[config.mk]
export PLATFORM = ihp-sg13g2
export DESIGN_NAME = ana_pad_switch_ctrl_flat
export DESIGN_NICKNAME = d
export VERILOG_FILES = /design/src/rtl/ana_pad_pkg.sv /design/src/rtl/ana_pad_switch_ctrl_if.sv /design/src/rtl/ana_pad_timer.sv /design/src/rtl/ana_pad_switch_ctrl.sv /design/src/flat_wrapper.sv
export SDC_FILE = /design/constraint.sdc
export NUM_CORES = 1
export LEC_CHECK = 0
export ABC_CLOCK_PERIOD_IN_PS = 3100
export BUFFER_PORTS_ARGS = -buffer_cell sg13g2_buf_2
export CAP_MARGIN = 10
export CORE_MARGIN = 35
export CORE_UTILIZATION = 35
export CTS_CLUSTER_DIAMETER = 200
export DETAILED_ROUTE_END_ITERATION = 16
export PLACE_DENSITY = 0.57
export SLEW_MARGIN = 0
export SYNTH_ARGS = -nofsm -noshare
export SYNTH_HDL_FRONTEND = slang
export SYNTH_HIERARCHICAL = 1
export SYNTH_SLANG_ARGS = --single-unit
[constraint.sdc]
create_clock -name CLK -period 3.1 [get_ports CLK]
set_input_delay 0.31 -clock CLK [delete_from_list [all_inputs] [get_ports CLK]]
set_output_delay 0.31 -clock CLK [all_outputs]
set_load 0.005 [all_outputs]
[src/rtl/ana_pad_pkg.sv]
// Shared types and constants for the analog pad switch sequencer.
package ana_pad_pkg;

    typedef enum logic [1:0] {
        IDLE   = 2'd0,
        BREAK  = 2'd1,
        SETTLE = 2'd2,
        CONN   = 2'd3
    } ana_sw_state_t;

    // Series-resistance path encodings driven on RSEL
    localparam logic [1:0] RSEL_50  = 2'd0;
    localparam logic [1:0] RSEL_200 = 2'd1;
    localparam logic [1:0] RSEL_500 = 2'd2;
    localparam logic [1:0] RSEL_1K5 = 2'd3;

endpackage

[src/rtl/ana_pad_switch_ctrl_if.sv]
// Connect/disconnect request channel with valid/ready handshake.
interface ana_pad_switch_ctrl_if #(
    parameter int unsigned CHW = 3
);

    logic           REQ_VALID;
    logic           REQ_READY;
    logic           REQ_EN;
    logic [CHW-1:0] REQ_CH;
    logic [1:0]     REQ_RSEL;

    modport master (
        output REQ_VALID,
        output REQ_EN,
        output REQ_CH,
        output REQ_RSEL,
        input  REQ_READY
    );

    modport slave (
        input  REQ_VALID,
        input  REQ_EN,
        input  REQ_CH,
        input  REQ_RSEL,
        output REQ_READY
    );

endinterface

[src/rtl/ana_pad_timer.sv]
// Loadable down-counter; done is high during the last cycle of the loaded interval.
module ana_pad_timer #(
    parameter int unsigned CNTW = 8
) (
    input  logic            CLK,
    input  logic            RST,
    input  logic            load,
    input  logic [CNTW-1:0] value,
    output logic            done
);

    logic [CNTW-1:0] cnt_q;

    always_ff @(posedge CLK) begin
        if (RST) begin
            cnt_q <= '0;
        end else if (load) begin
            cnt_q <= value;
        end else if (cnt_q != '0) begin
            cnt_q <= cnt_q - 1'b1;
        end
    end

    // Loaded with N at edge T, done is seen at edge T+N so the interval spans N cycles
    assign done = (cnt_q == CNTW'(1));

endmodule

[src/rtl/ana_pad_switch_ctrl.sv]
// Break-before-make sequencer for a bank of analog pads with selectable series resistance.
module ana_pad_switch_ctrl
    import ana_pad_pkg::*;
#(
    parameter int unsigned NCH        = 8,
    parameter int unsigned CHW        = $clog2(NCH),
    parameter int unsigned BREAK_CYC  = 4,
    parameter int unsigned SETTLE_CYC = 16,
    parameter int unsigned CNTW       = 8
) (
    input  logic                 CLK,
    input  logic                 RST,
    ana_pad_switch_ctrl_if.slave req,
    output logic [NCH-1:0]       SW_EN,
    output logic [1:0]           RSEL,
    output logic                 BUSY,
    output logic                 SETTLED,
    output logic                 ERR
);

    localparam logic [CNTW-1:0] BREAK_V  = CNTW'(BREAK_CYC);
    localparam logic [CNTW-1:0] SETTLE_V = CNTW'(SETTLE_CYC);
    localparam logic [CHW:0]    NCH_LIM  = (CHW + 1)'(NCH);
    localparam logic [NCH-1:0]  ONE      = NCH'(1);

    ana_sw_state_t   state_q;
    logic [NCH-1:0]  sw_en_q;
    logic [1:0]      rsel_q;
    logic            busy_q;
    logic            settled_q;
    logic            err_q;
    logic            ready_q;
    logic            tgt_en_q;
    logic [CHW-1:0]  tgt_ch_q;
    logic [1:0]      tgt_rsel_q;

    logic            accept;
    logic            ch_ok;
    logic            same_tgt;
    logic            reject;
    logic            noop;
    logic            start;
    logic            make;
    logic            tmr_load;
    logic [CNTW-1:0] tmr_value;
    logic            tmr_done;

    // Request classification; ready_q is only high in IDLE/CONN so accept implies one of those
    always_comb begin
        accept    = req.REQ_VALID && ready_q;
        ch_ok     = ({1'b0, req.REQ_CH} < NCH_LIM);
        same_tgt  = (state_q == CONN) && (req.REQ_CH == tgt_ch_q)
                    && (req.REQ_RSEL == tgt_rsel_q);
        reject    = accept && req.REQ_EN && !ch_ok;
        noop      = req.REQ_EN ? same_tgt : (state_q == IDLE);
        start     = accept && !reject && !noop;
        make      = (state_q == BREAK) && tmr_done && tgt_en_q;
        tmr_load  = start || make;
        tmr_value = start ? BREAK_V : SETTLE_V;
    end

    ana_pad_timer #(
        .CNTW (CNTW)
    ) u_timer (
        .CLK   (CLK),
        .RST   (RST),
        .load  (tmr_load),
        .value (tmr_value),
        .done  (tmr_done)
    );

    always_ff @(posedge CLK) begin
        if (RST) begin
            state_q    <= IDLE;
            sw_en_q    <= '0;
            rsel_q     <= RSEL_50;
            busy_q     <= 1'b0;
            settled_q  <= 1'b0;
            err_q      <= 1'b0;
            ready_q    <= 1'b0;
            tgt_en_q   <= 1'b0;
            tgt_ch_q   <= '0;
            tgt_rsel_q <= RSEL_50;
        end else begin
            err_q <= reject;
            unique case (state_q)
                IDLE, CONN: begin
                    ready_q <= !start;
                    if (start) begin
                        state_q    <= BREAK;
                        sw_en_q    <= '0;
                        settled_q  <= 1'b0;
                        busy_q     <= 1'b1;
                        tgt_en_q   <= req.REQ_EN;
                        tgt_ch_q   <= req.REQ_CH;
                        tgt_rsel_q <= req.REQ_RSEL;
                    end
                end
                BREAK: begin
                    if (tmr_done) begin
                        if (tgt_en_q) begin
                            // RSEL moves on the make edge, never while a switch is closed
                            state_q <= SETTLE;
                            sw_en_q <= ONE << tgt_ch_q;
                            rsel_q  <= tgt_rsel_q;
                        end else begin
                            state_q <= IDLE;
                            busy_q  <= 1'b0;
                            ready_q <= 1'b1;
                        end
                    end
                end
                SETTLE: begin
                    if (tmr_done) begin
                        state_q   <= CONN;
                        settled_q <= 1'b1;
                        busy_q    <= 1'b0;
                        ready_q   <= 1'b1;
                    end
                end
                default: state_q <= IDLE;
            endcase
        end
    end

    assign req.REQ_READY = ready_q;
    assign SW_EN         = sw_en_q;
    assign RSEL          = rsel_q;
    assign BUSY          = busy_q;
    assign SETTLED       = settled_q;
    assign ERR           = err_q;

endmodule

[src/flat_wrapper.sv]
// flat-port wrapper written by rule: the top's interface ports become plain ports
module ana_pad_switch_ctrl_flat import ana_pad_pkg::*;
#(
    parameter int unsigned NCH        = 8,
    parameter int unsigned CHW        = $clog2(NCH),
    parameter int unsigned BREAK_CYC  = 4,
    parameter int unsigned SETTLE_CYC = 16,
    parameter int unsigned CNTW       = 8
)
  (CLK, RST, SW_EN, RSEL, BUSY, SETTLED, ERR, req_REQ_VALID, req_REQ_EN, req_REQ_CH, req_REQ_RSEL, req_REQ_READY);
  ana_pad_switch_ctrl_if #(.CHW(CHW)) req_i ();
  input  logic CLK;
  input  logic RST;
  output logic [NCH-1:0] SW_EN;
  output logic [1:0] RSEL;
  output logic BUSY;
  output logic SETTLED;
  output logic ERR;
  input wire logic [$bits(req_i.REQ_VALID)-1:0] req_REQ_VALID;
  input wire logic [$bits(req_i.REQ_EN)-1:0] req_REQ_EN;
  input wire logic [$bits(req_i.REQ_CH)-1:0] req_REQ_CH;
  input wire logic [$bits(req_i.REQ_RSEL)-1:0] req_REQ_RSEL;
  output wire logic [$bits(req_i.REQ_READY)-1:0] req_REQ_READY;
  assign req_i.REQ_VALID = req_REQ_VALID;
  assign req_i.REQ_EN = req_REQ_EN;
  assign req_i.REQ_CH = req_REQ_CH;
  assign req_i.REQ_RSEL = req_REQ_RSEL;
  assign req_REQ_READY = req_i.REQ_READY;
  ana_pad_switch_ctrl #(.NCH(NCH), .CHW(CHW), .BREAK_CYC(BREAK_CYC), .SETTLE_CYC(SETTLE_CYC), .CNTW(CNTW)) u_core (.CLK(CLK), .RST(RST), .req(req_i), .SW_EN(SW_EN), .RSEL(RSEL), .BUSY(BUSY), .SETTLED(SETTLED), .ERR(ERR));
endmodule
==> results of run 1 <==
## synth_stat cells
master	number
or3_2	2
nand2_2	1
dfrbpq_1	29
a21oi_1	7
buf_1	6
inv_1	6
o21ai_1	6
a22oi_1	4
a21oi_2	1
or4_1	1
nor3_1	12
and3_1	1
tielo	1
nand2b_1	7
nand4_1	2
nor4_1	5
buf_4	1
a221oi_1	3
mux2_1	16
tiehi	2
nor2b_1	26
and2_1	2
nor3_2	1
nand2_1	6
xnor2_1	3
nor4_2	2
nand3b_1	2
nor2b_2	1
xor2_1	6
nand3_1	4
buf_16	1
a21o_1	1
nor2_1	10
## worst min-delay path, stage by stage, from the launching register on
cell	delay (ns)
dfrbpq_1	0.19
a21oi_1	0.05
nor4_1	0.04
## layout make-up
cell class	count	area (um^2)	area share (%)
tie cells	36	261	7.28
clock buffers	9	131	3.64
inverters	6	32.7	0.910
clock inverters	3	16.3	0.455
flip-flops and latches	29	1420	39.6
multi-input cells	132	1470	41.0
repair buffers	30	256	7.12
## registers in the layout, indices dropped and copies added, names as in the netlist
name and count:
u_core/BUSY 1, u_core/RSEL 2, u_core/SETTLED 1, u_core/SW_EN 8, u_core/req.REQ_READY 1, u_core/state_q 2, u_core/tgt_ch_q 3, u_core/tgt_en_q 1
u_core/tgt_rsel_q 2, u_core/u_timer/cnt_q 8
## metal layers
metal | global-route usage [%] | wire length, um | vias to the layer above
Metal3 | 5.34 | 2600 | 16
Metal4 | 0 | 56 | 0
Metal1 | - | - | 736
Metal2 | 6.43 | 2670 | 543
Metal5 | 0 | 0 | -
## how the worst max path moves through the flow
stage / to / slack, ns / cells past startpoint / startpoint
2_1_floorplan: u_core/u_timer/cnt_q[6] / 1.69 / 8 / req_REQ_RSEL[0]
5_1_grt: u_core/SW_EN[4] / 0.99 / 6 / u_core/u_timer/cnt_q[1]
3_3_place_gp: u_core/SW_EN[2] / 1.17 / 6 / u_core/u_timer/cnt_q[1]
4_1_cts: u_core/SW_EN[6] / 1.10 / 6 / u_core/u_timer/cnt_q[1]
3_5_place_dp: u_core/SW_EN[6] / 1.11 / 6 / u_core/u_timer/cnt_q[1]
6_report: u_core/SW_EN[6] / 1.16 / 6 / u_core/u_timer/cnt_q[1]
## per-stage QoR
stage | area [um^2] | instances
after global routing | 3590 | 245
after CTS | 3590 | 245
final | 3590 | 245
after detailed placement | 3440 | 233
after floorplan | 3290 | 211
after global placement | 3440 | 233
## power by group
group / internal [mW] / total, mW / switching, mW
clock network: 0.109 / 0.201 / 0.0922
logic: 0.0847 / 0.177 / 0.0925
registers: 0.560 / 0.590 / 0.0304
total: 0.753 / 0.969 / 0.215
## logic make-up (layout without fill, tap and decap cells)
kind of cell,Yosys count,after routing,share of synthesized area [%]
multiplexers,16,16,9.51
other,3,36,0.713
AND/OR/NAND/NOR,85,85,26.9
AO/OA/AOI/OAI,22,22,7.61
XOR/XNOR,9,9,4.28
flip-flops,29,29,46.6
buffers and inverters,14,48,4.46
==> reports/metrics.csv, run 1 <==
metric,value,unit
status,completed,
"Seq/Total Area, Yosys",46.6,%
Peak supply drop,3.04,mV
Slew @ Worst Pin,0.711,ns
CTS tree,built,
final period utilization,62.7,%
Setup Crit Path Kind,flip-flop to flip-flop,
# setup viols final,0,
Fin. Hold Viols,0,
number of CTS-inserted buffers,9,
Final Skew,0.00308,ns
Syn Inst Count,178,
TritonCTS sink count,29,
Yosys reg bits,29,
min Tclk post-route,1.94,ns
postcts setup bufs,0,
Max Cap Viol,0,
H-tree Lvls,3,
DR iter-0 viols,64,
crit path max fanout,8,
Resize count post-CTS,0,
DRT Wirelength,5320,um
port bufs,21,
Synth top area share,46.6,%
GRT Util Overall,2.92,%
max-slew violation count,0,
WP buf/inv,0,
arrival time at the worst endpoint,2.05,ns
CTS root buffer,buf_4,
Util after Layout,44.4,%
Peak Freq,0.514,GHz
Post-DP HPWL,4230,um
CTS max path bufs,2,
CTS Hold Buffers Added,0,
Setup TNS Final,0,ns
WHS Path Cells,2,
grt total ovfl,0,
Worst path max stage delay,0.60,ns
core box area,8100,um^2
PwrDens,270,nW/um^2
Pre-antenna DRT Iters,4,
Min-Delay Path Class,flip-flop to flip-flop,
nets,253,
LEAKAGE,293,nW
Die H,163,um
FF-to-FF Start,u_core/u_timer/cnt_q[1],
first-pass GRT wire length,8360,um
Synth cell types,33,
initial antenna violation count,0,
FILL cells,504,
Ports,23,
n_taps,0,
Worst setup EP type,flip-flop,
hold path start,u_core/SETTLED,
mapped cell area,3050,um^2
fraction of layout cells with a size suffix above 1,15.5,%
Hold EP,u_core/SETTLED,
worst skew pair latency,0.22,ns
Antenna Nets Post-Route,0,
vias in the first global route,1370,
Die X,163,um
CP Cell Sequence,"nor4_2, and3_1, and2_1, nand2_2, a221oi_1, mux2_1",
"Avg Cell Area, Syn",17.1,um^2
remaining routing DRC violations,0,
Fin Hold WS,0.305,ns
DR vias/cell,5.29,
max-fanout violation count,0,
total power,0.969,mW
area grow syn2layout,17.7,%
startpoint type of the worst setup path,flip-flop,
"CP delay by family, top",simple AND/OR/NAND/NOR gates,
slew margin rel.,71.6,%
most frequent cells in the layout,"dfrbpq_1, tiehi, nor2b_1, buf_2, mux2_1",
pin count of the biggest net entering global routing,9,
slowest CP cell,a221oi_1,
DR vias,1295,
die area,26700,um^2
worst r2r dst,u_core/SW_EN[6],
per-cell routed wire length,21.7,um
top area cells in the synthesized netlist,"dfrbpq_1, mux2_1, nor2b_1",
Starting Density,37.7,%
final setup margin,1.16,ns
Antenna Cells,0,
"area leader, netlist",dfrbpq_1,
pre-CTS WS,1.11,ns
Worst-path clk slew,0.04,ns
Yosys Warn Count,5,
row cnt,23,
cells on worst reg2reg path,6,
flop2flop setup slack,1.16,ns
Worst Path Required,3.20,ns
RD Place Congestion,0.494,
RSZ-0062 raised after global routing,no,
Power figures use the tool's default switching activity.
==> run 2: changes to the inputs <==
ABC_AREA = 1   (was default)
ABC_CLOCK_PERIOD_IN_PS = 1800   (was 3100)
clock period = 1.8 ns   (was 3.1 ns; I/O delays follow)
==> reports/metrics.csv, run 2 <==
metric,value,unit,change
status,completed,,
Min-Delay Path Class,primary input to flip-flop,,
Worst setup EP type,flip-flop,,
n_taps,0,,unchanged
Max Cap Viol,0,,unchanged
core box area,8050,um^2,-0.52%
final period utilization,77.4,%,+15 points
commonest cells in the netlist,"nand2_1, a21oi_1, dfrbpq_1, nand3_1, inv_1",,
CTS tree,built,,
Syn Inst Count,210,,+18%
Die X,163,um,-0.43%
final setup margin,0.406,ns,-0.750 ns
sw frac,26.6,%,+4.4 points
sequential cell fraction of total power,57.3,%,-3.6 points
Power Internal,1.37,mW,+82%
worst skew pair latency,0.22,ns,about the same
slew margin rel.,88.5,%,+17 points
# setup viols final,0,,unchanged
Worst path max stage delay,0.25,ns,-0.35 ns
postcts setup bufs,0,,unchanged
RD Place Congestion,0.487,,-1.5%
Comb power frac,24.4,%,+6.1 points
DRT Wirelength,5430,um,+2.1%
Ports,23,,unchanged
Starting Density,37.3,%,-0.37 points
port bufs,21,,unchanged
Setup TNS Final,0,ns,unchanged
mapped cell area,3010,um^2,-1.5%
DR iter-0 viols,51,,-20%
startpoint type of the worst setup path,flip-flop,,
DR vias,1444,,+12%
Yosys reg bits,29,,unchanged
vias in the first global route,1474,,+7.6%
"Seq/Total Area, Yosys",47.3,%,+0.70 points
Antenna Nets Post-Route,0,,unchanged
LEAKAGE,290,nW,-1.2%
GRT Util Overall,3.02,%,+0.099 points
"area leader, netlist",dfrbpq_1,,
pre-CTS WS,0.400,ns,-0.705 ns
Yosys Warn Count,5,,unchanged
CTS max path bufs,2,,unchanged
Util after Layout,44.0,%,-0.40 points
Slew @ Worst Pin,0.287,ns,-0.424 ns
DR vias/cell,5.19,,-1.7%
Die H,163,um,-0.43%
top-count cell post-synth,nand2_1,,
die area,26500,um^2,-0.85%
Final Skew,0.00380,ns,+0.000723 ns
ys flop type,dfrbpq_1,,
grt total ovfl,0,,unchanged
Pre-antenna DRT Iters,4,,unchanged
per-cell routed wire length,19.5,um,-10%
max-slew violation count,0,,unchanged
first-pass GRT wire length,8630,um,+3.2%
row cnt,23,,unchanged
Peak supply drop,5.08,mV,+67%
WP buf/inv,2,,+2
Synth top area share,47.3,%,+0.70 points
cell area after layout,3540,um^2,-1.4%
placed cell area,3390,um^2,-1.5%
Most Frequent Cell on Critical Path,nand2_1,,
critical path depth,12,,+6
most frequent cells in the layout,"nand2_1, dfrbpq_1, tiehi, a21oi_1, inv_1",,
crit path max fanout,8,,unchanged
Fin. Hold Viols,0,,unchanged
H-tree Lvls,3,,unchanged
max-fanout violation count,0,,unchanged
nets,286,,+13%
Antenna Cells,0,,unchanged
slowest CP cell,dfrbpq_1,,
clock power share,18.3,%,-2.5 points
min Tclk post-route,1.39,ns,-0.550 ns
fraction of layout cells with a size suffix above 1,16.2,%,+0.68 points
P_sw,0.495,mW,+130%
CP Cell Sequence,"inv_4, nor2_2, nor2_2, nand2_1, nor2_2, nand2_2, nand2_1, nand2_1, inv_2, nor2b_2, nand2_1, a21oi_1",,
Synth cell types,27,,-18%
Peak Freq,0.717,GHz,+39%
CTS root buffer,buf_4,,
cells on worst reg2reg path,12,,+6
CTS Hold Buffers Added,0,,unchanged
Resize count post-CTS,0,,unchanged
"CP delay by family, top",simple AND/OR/NAND/NOR gates,,
initial antenna violation count,0,,unchanged
area grow syn2layout,17.7,%,about the same
top area cells in the synthesized netlist,"dfrbpq_1, a21oi_1, nand2_1",,
PwrDens,527,nW/um^2,+95%
Setup Crit Path Kind,flip-flop to flip-flop,,
WHS Path Cells,2,,unchanged
remaining routing DRC violations,0,,unchanged
"commonest non-fill, non-tap cell in the layout",nand2_1,,
RSZ-0062 raised after global routing,no,,
Worst-path clk slew,0.04,ns,about the same
Fin Hold WS,0.120,ns,-0.185 ns
Post-DP HPWL,4380,um,+3.6%
Worst Path Required,1.90,ns,-1.30 ns
number of CTS-inserted buffers,9,,unchanged
"Avg Cell Area, Syn",14.3,um^2,-16%
pin count of the biggest net entering global routing,9,,unchanged
arrival time at the worst endpoint,1.49,ns,-0.56 ns
TritonCTS sink count,29,,unchanged
[run 2: cell count changes in the layout (fill, tap and decap cells not counted), moves of 6 or more]
cell / delta
nand3_1: +20
nor2b_1: -22
a21oi_1: +22
nand2_1: +24
mux2_1: -16
nor2_2: +6
nor3_1: -6
inv_1: +17
[run 2: per-layer routing]
| layer | vias to the layer above | global-route usage [%] | wire [um] |
|---|---|---|---|
| Metal2 | 620 | 6.93 | 2770 |
| Metal3 | 19 | 5.26 | 2580 |
| Metal4 | 0 | 0.0505 | 87 |
| Metal1 | 805 | - | - |
| Metal5 | - | 0 | 0 |
[run 2: final cells by class]
cell class	instances	area [um^2]
fill	518	4510
tie	36	261
clock inverter	3	16.3
sequential	29	1420
inverter	25	143
clock buffer	9	131
multi-input combinational	146	1310
timing repair buffer	30	256
[run 2: per-stage QoR]
| stage | power (mW) | std cells |
|---|---|---|
| finish | 1.86 | 278 |
| global route | 1.99 | 278 |
| CTS | 1.88 | 278 |
| detailed placement | 1.53 | 266 |
| global placement | 1.54 | 266 |
| floorplan | 1.44 | 243 |
[run 2: power by group through the flow]
stage                     registers, mW  logic, mW  clock network [mW]
after floorplan                    1.06      0.372                   0
after global placement             1.08      0.461                   0
after detailed placement           1.08      0.453                   0
after CTS                          1.07      0.456               0.355
after global routing               1.08      0.523               0.387
final                              1.07      0.455               0.341
[run 2: worst paths after layout]
path	startpoint	end	slack, ns
max	u_core/tgt_ch_q[1]	u_core/u_timer/cnt_q[4]	0.41
max reg2reg	u_core/tgt_ch_q[1]	u_core/u_timer/cnt_q[4]	0.41
min	RST	u_core/u_timer/cnt_q[0]	0.12
min reg2reg	u_core/RSEL[1]	u_core/RSEL[1]	0.29
[run 2: worst reg2reg max path, stage by stage, from the launching register on]
cell and delay (ns):
dfrbpq_1 0.25, inv_4 0.06, nor2_2 0.04, nor2_2 0.04, nand2_1 0.06, nor2_2 0.06
nand2_2 0.05, nand2_1 0.08, nand2_1 0.18, inv_2 0.12, nor2b_2 0.17, nand2_1 0.07
a21oi_1 0.07
[run 2: cell families after synthesis]
logic type	synth area share, %
buf+inv	8.39
other cells	0.724
flops	47.3
xor+xnor	2.41
simple gates	29.5
compound gates	11.8
==> run 3: changes to the inputs <==
ABC_AREA = 0   (was 1)
ABC_CLOCK_PERIOD_IN_PS = 1300   (was 1800)
clock period = 1.3 ns   (was 1.8 ns; I/O delays follow)
==> reports/metrics.csv, run 3 (synthesized netlist as in run 1, its figures left out) <==
metric,value,unit,change
DR vias/cell,5.00,,-3.7%
Finished Layout Cells,280,,+0.72%
max-fanout violation count,0,,unchanged
CP startpoint,u_core/u_timer/cnt_q[3],,
core box area,8100,um^2,+0.52%
vias in the first global route,1500,,+1.8%
first-pass GRT wire length,9070,um,+5.2%
LEAKAGE,271,nW,-6.4%
H-tree Lvls,3,,unchanged
CTS Hold Buffers Added,0,,unchanged
Fin. Hold Viols,0,,unchanged
final setup margin,0.00460,ns,-0.401 ns
startpoint type of the worst setup path,flip-flop,,
P_sw,0.565,mW,+14%
remaining routing DRC violations,0,,unchanged
final period utilization,99.6,%,+22 points
port bufs,21,,unchanged
flop2flop setup slack,0.005,ns,-0.40 ns
row cnt,23,,unchanged
CTS max path bufs,2,,unchanged
crit path max fanout,8,,unchanged
Worst setup EP type,flip-flop,,
placed cell area,3670,um^2,+8.1%
fraction of layout cells with a size suffix above 1,18.9,%,+2.7 points
Setup Crit Path Kind,flip-flop to flip-flop,,
worst r2r dst,u_core/SW_EN[6],,
slew margin rel.,91.9,%,+3.3 points
Min-Delay Path Class,primary input to flip-flop,,
sequential cell fraction of total power,55.9,%,-1.4 points
cell area after layout,3920,um^2,+11%
Ports,23,,unchanged
"commonest non-fill, non-tap cell in the layout",buf_1,,
dpl cells,262,,-1.5%
cells on worst reg2reg path,7,,-5
area grow syn2layout,28.6,%,
min Tclk post-route,1.30,ns,-0.0986 ns
Power Internal,1.89,mW,+38%
Pre-antenna DRT Iters,4,,unchanged
hold path start,RST,,
DR vias,1401,,-3.0%
WHS Path Cells,2,,unchanged
n_taps,0,,unchanged
Die H,163,um,+0.43%
pre-CTS WS,-0.0465,ns,-0.447 ns
Peak supply drop,3.93,mV,-23%
Worst Path Required,1.40,ns,-0.50 ns
PwrDens,627,nW/um^2,+19%
Slew @ Worst Pin,0.204,ns,-0.0835 ns
FILL cells,516,,-0.39%
worst skew pair latency,0.22,ns,about the same
Hold EP,u_core/u_timer/cnt_q[1],,
FF-to-FF Start,u_core/u_timer/cnt_q[3],,
CTS tree,built,,
# setup viols final,0,,unchanged
status,completed,,
GRT Util Overall,3.08,%,+0.060 points
initial antenna violation count,0,,unchanged
DRT Wirelength,5750,um,+5.9%
grt total ovfl,0,,unchanged
max-slew violation count,0,,unchanged
die area,26700,um^2,+0.86%
DR iter-0 viols,33,,-35%
nets,284,,-0.70%
Peak Freq,0.772,GHz,+7.6%
most frequent cells in the layout,"buf_1, tiehi, dfrbpq_1, nor2b_1, buf_2",,
Post-DP HPWL,4510,um,+3.1%
number of CTS-inserted buffers,9,,unchanged
Antenna Cells,0,,unchanged
per-cell routed wire length,20.5,um,+5.1%
sw frac,23.0,%,-3.6 points
Antenna Nets Post-Route,0,,unchanged
Final Skew,0.00721,ns,+0.00341 ns
RD Place Congestion,0.494,,+1.5%
clock power share,21.6,%,+3.3 points
Comb power frac,22.5,%,-1.9 points
RSZ-0062 raised after global routing,yes,,
Die X,163,um,+0.43%
CTS root buffer,buf_4,,
Worst-path clk slew,0.04,ns,about the same
Fin Hold WS,0.101,ns,-0.0182 ns
Starting Density,37.7,%,+0.37 points
TritonCTS sink count,29,,unchanged
arrival time at the worst endpoint,1.40,ns,-0.09 ns
Max Cap Viol,0,,unchanged
pin count of the biggest net entering global routing,9,,unchanged
[run 3: cell count changes in the layout (fill, tap and decap cells not counted), sizes merged, moves of 5 or more]
cell   previous run  this run
nand2            34         7
nor4              1         7
nand3            24         4
xor2              1         6
mux2              0        16
buf              39        74
nor2b             5        27
inv              28         9
a21oi            29         8
nor3              7        13
nor2             20        10
[run 3: worst max path at each step]
stage | end | slack [ns]
6_report | u_core/SW_EN[6] | 0.005
5_1_grt | u_core/SW_EN[1] | -0.13
4_1_cts | u_core/SW_EN[6] | -0.01
3_5_place_dp | u_core/u_timer/cnt_q[5] | -0.05
3_3_place_gp | u_core/u_timer/cnt_q[6] | -0.05
2_1_floorplan | u_core/SW_EN[3] | -0.05
[run 3: through the flow]
stage	util [%]	power [mW]	setup TNS, ns
after floorplan	-	1.75	-0.393
after global placement	45.3	1.91	-0.0810
after detailed placement	45.3	1.92	-0.0924
after CTS	47.8	2.47	-0.0448
after global routing	48.5	2.60	-1.37
final	48.5	2.46	0
[run 3: metal layers]
layer   vias up  GRT usage (%)  wire length, um
Metal1      807              -                -
Metal2      592           7.32             3260
Metal3        2           5.21             2490
Metal4        0              0                0
Metal5        -              0                0
[run 3: layout make-up]
class / instances / area (um^2) / area share [%]
Timing Repair Buffer: 61 / 524 / 13.4
Tie cell: 36 / 261 / 6.66
Clock inverter: 3 / 16.3 / 0.416
Inverter: 6 / 32.7 / 0.832
Sequential cell: 29 / 1430 / 36.3
Clock buffer: 13 / 160 / 4.07
Multi-Input combinational cell: 132 / 1500 / 38.3
[run 3: power groups by stage]
| stage | clock, mW | sequential (mW) | combinational [mW] |
|---|---|---|---|
| after floorplan | 0 | 1.41 | 0.347 |
| after global placement | 0 | 1.39 | 0.523 |
| after detailed placement | 0 | 1.39 | 0.526 |
| after CTS | 0.552 | 1.37 | 0.543 |
| after global routing | 0.593 | 1.38 | 0.621 |
| final | 0.531 | 1.37 | 0.554 |
[run 3: worst max-delay path: stages (launching register included)]
cell	delay, ns
dfrbpq_2	0.19
nor4_2	0.15
and3_2	0.18
and2_2	0.12
nand2_2	0.07
a221oi_1	0.14
buf_4	0.17
mux2_1	0.17
[run 3: what timing repair did]
action / in CTS / in global routing
setup buffers: 0 / 2
gates resized for setup: 4 / 5
endpoints found under the setup margin: 9 / 21
pin swaps: 1 / 3
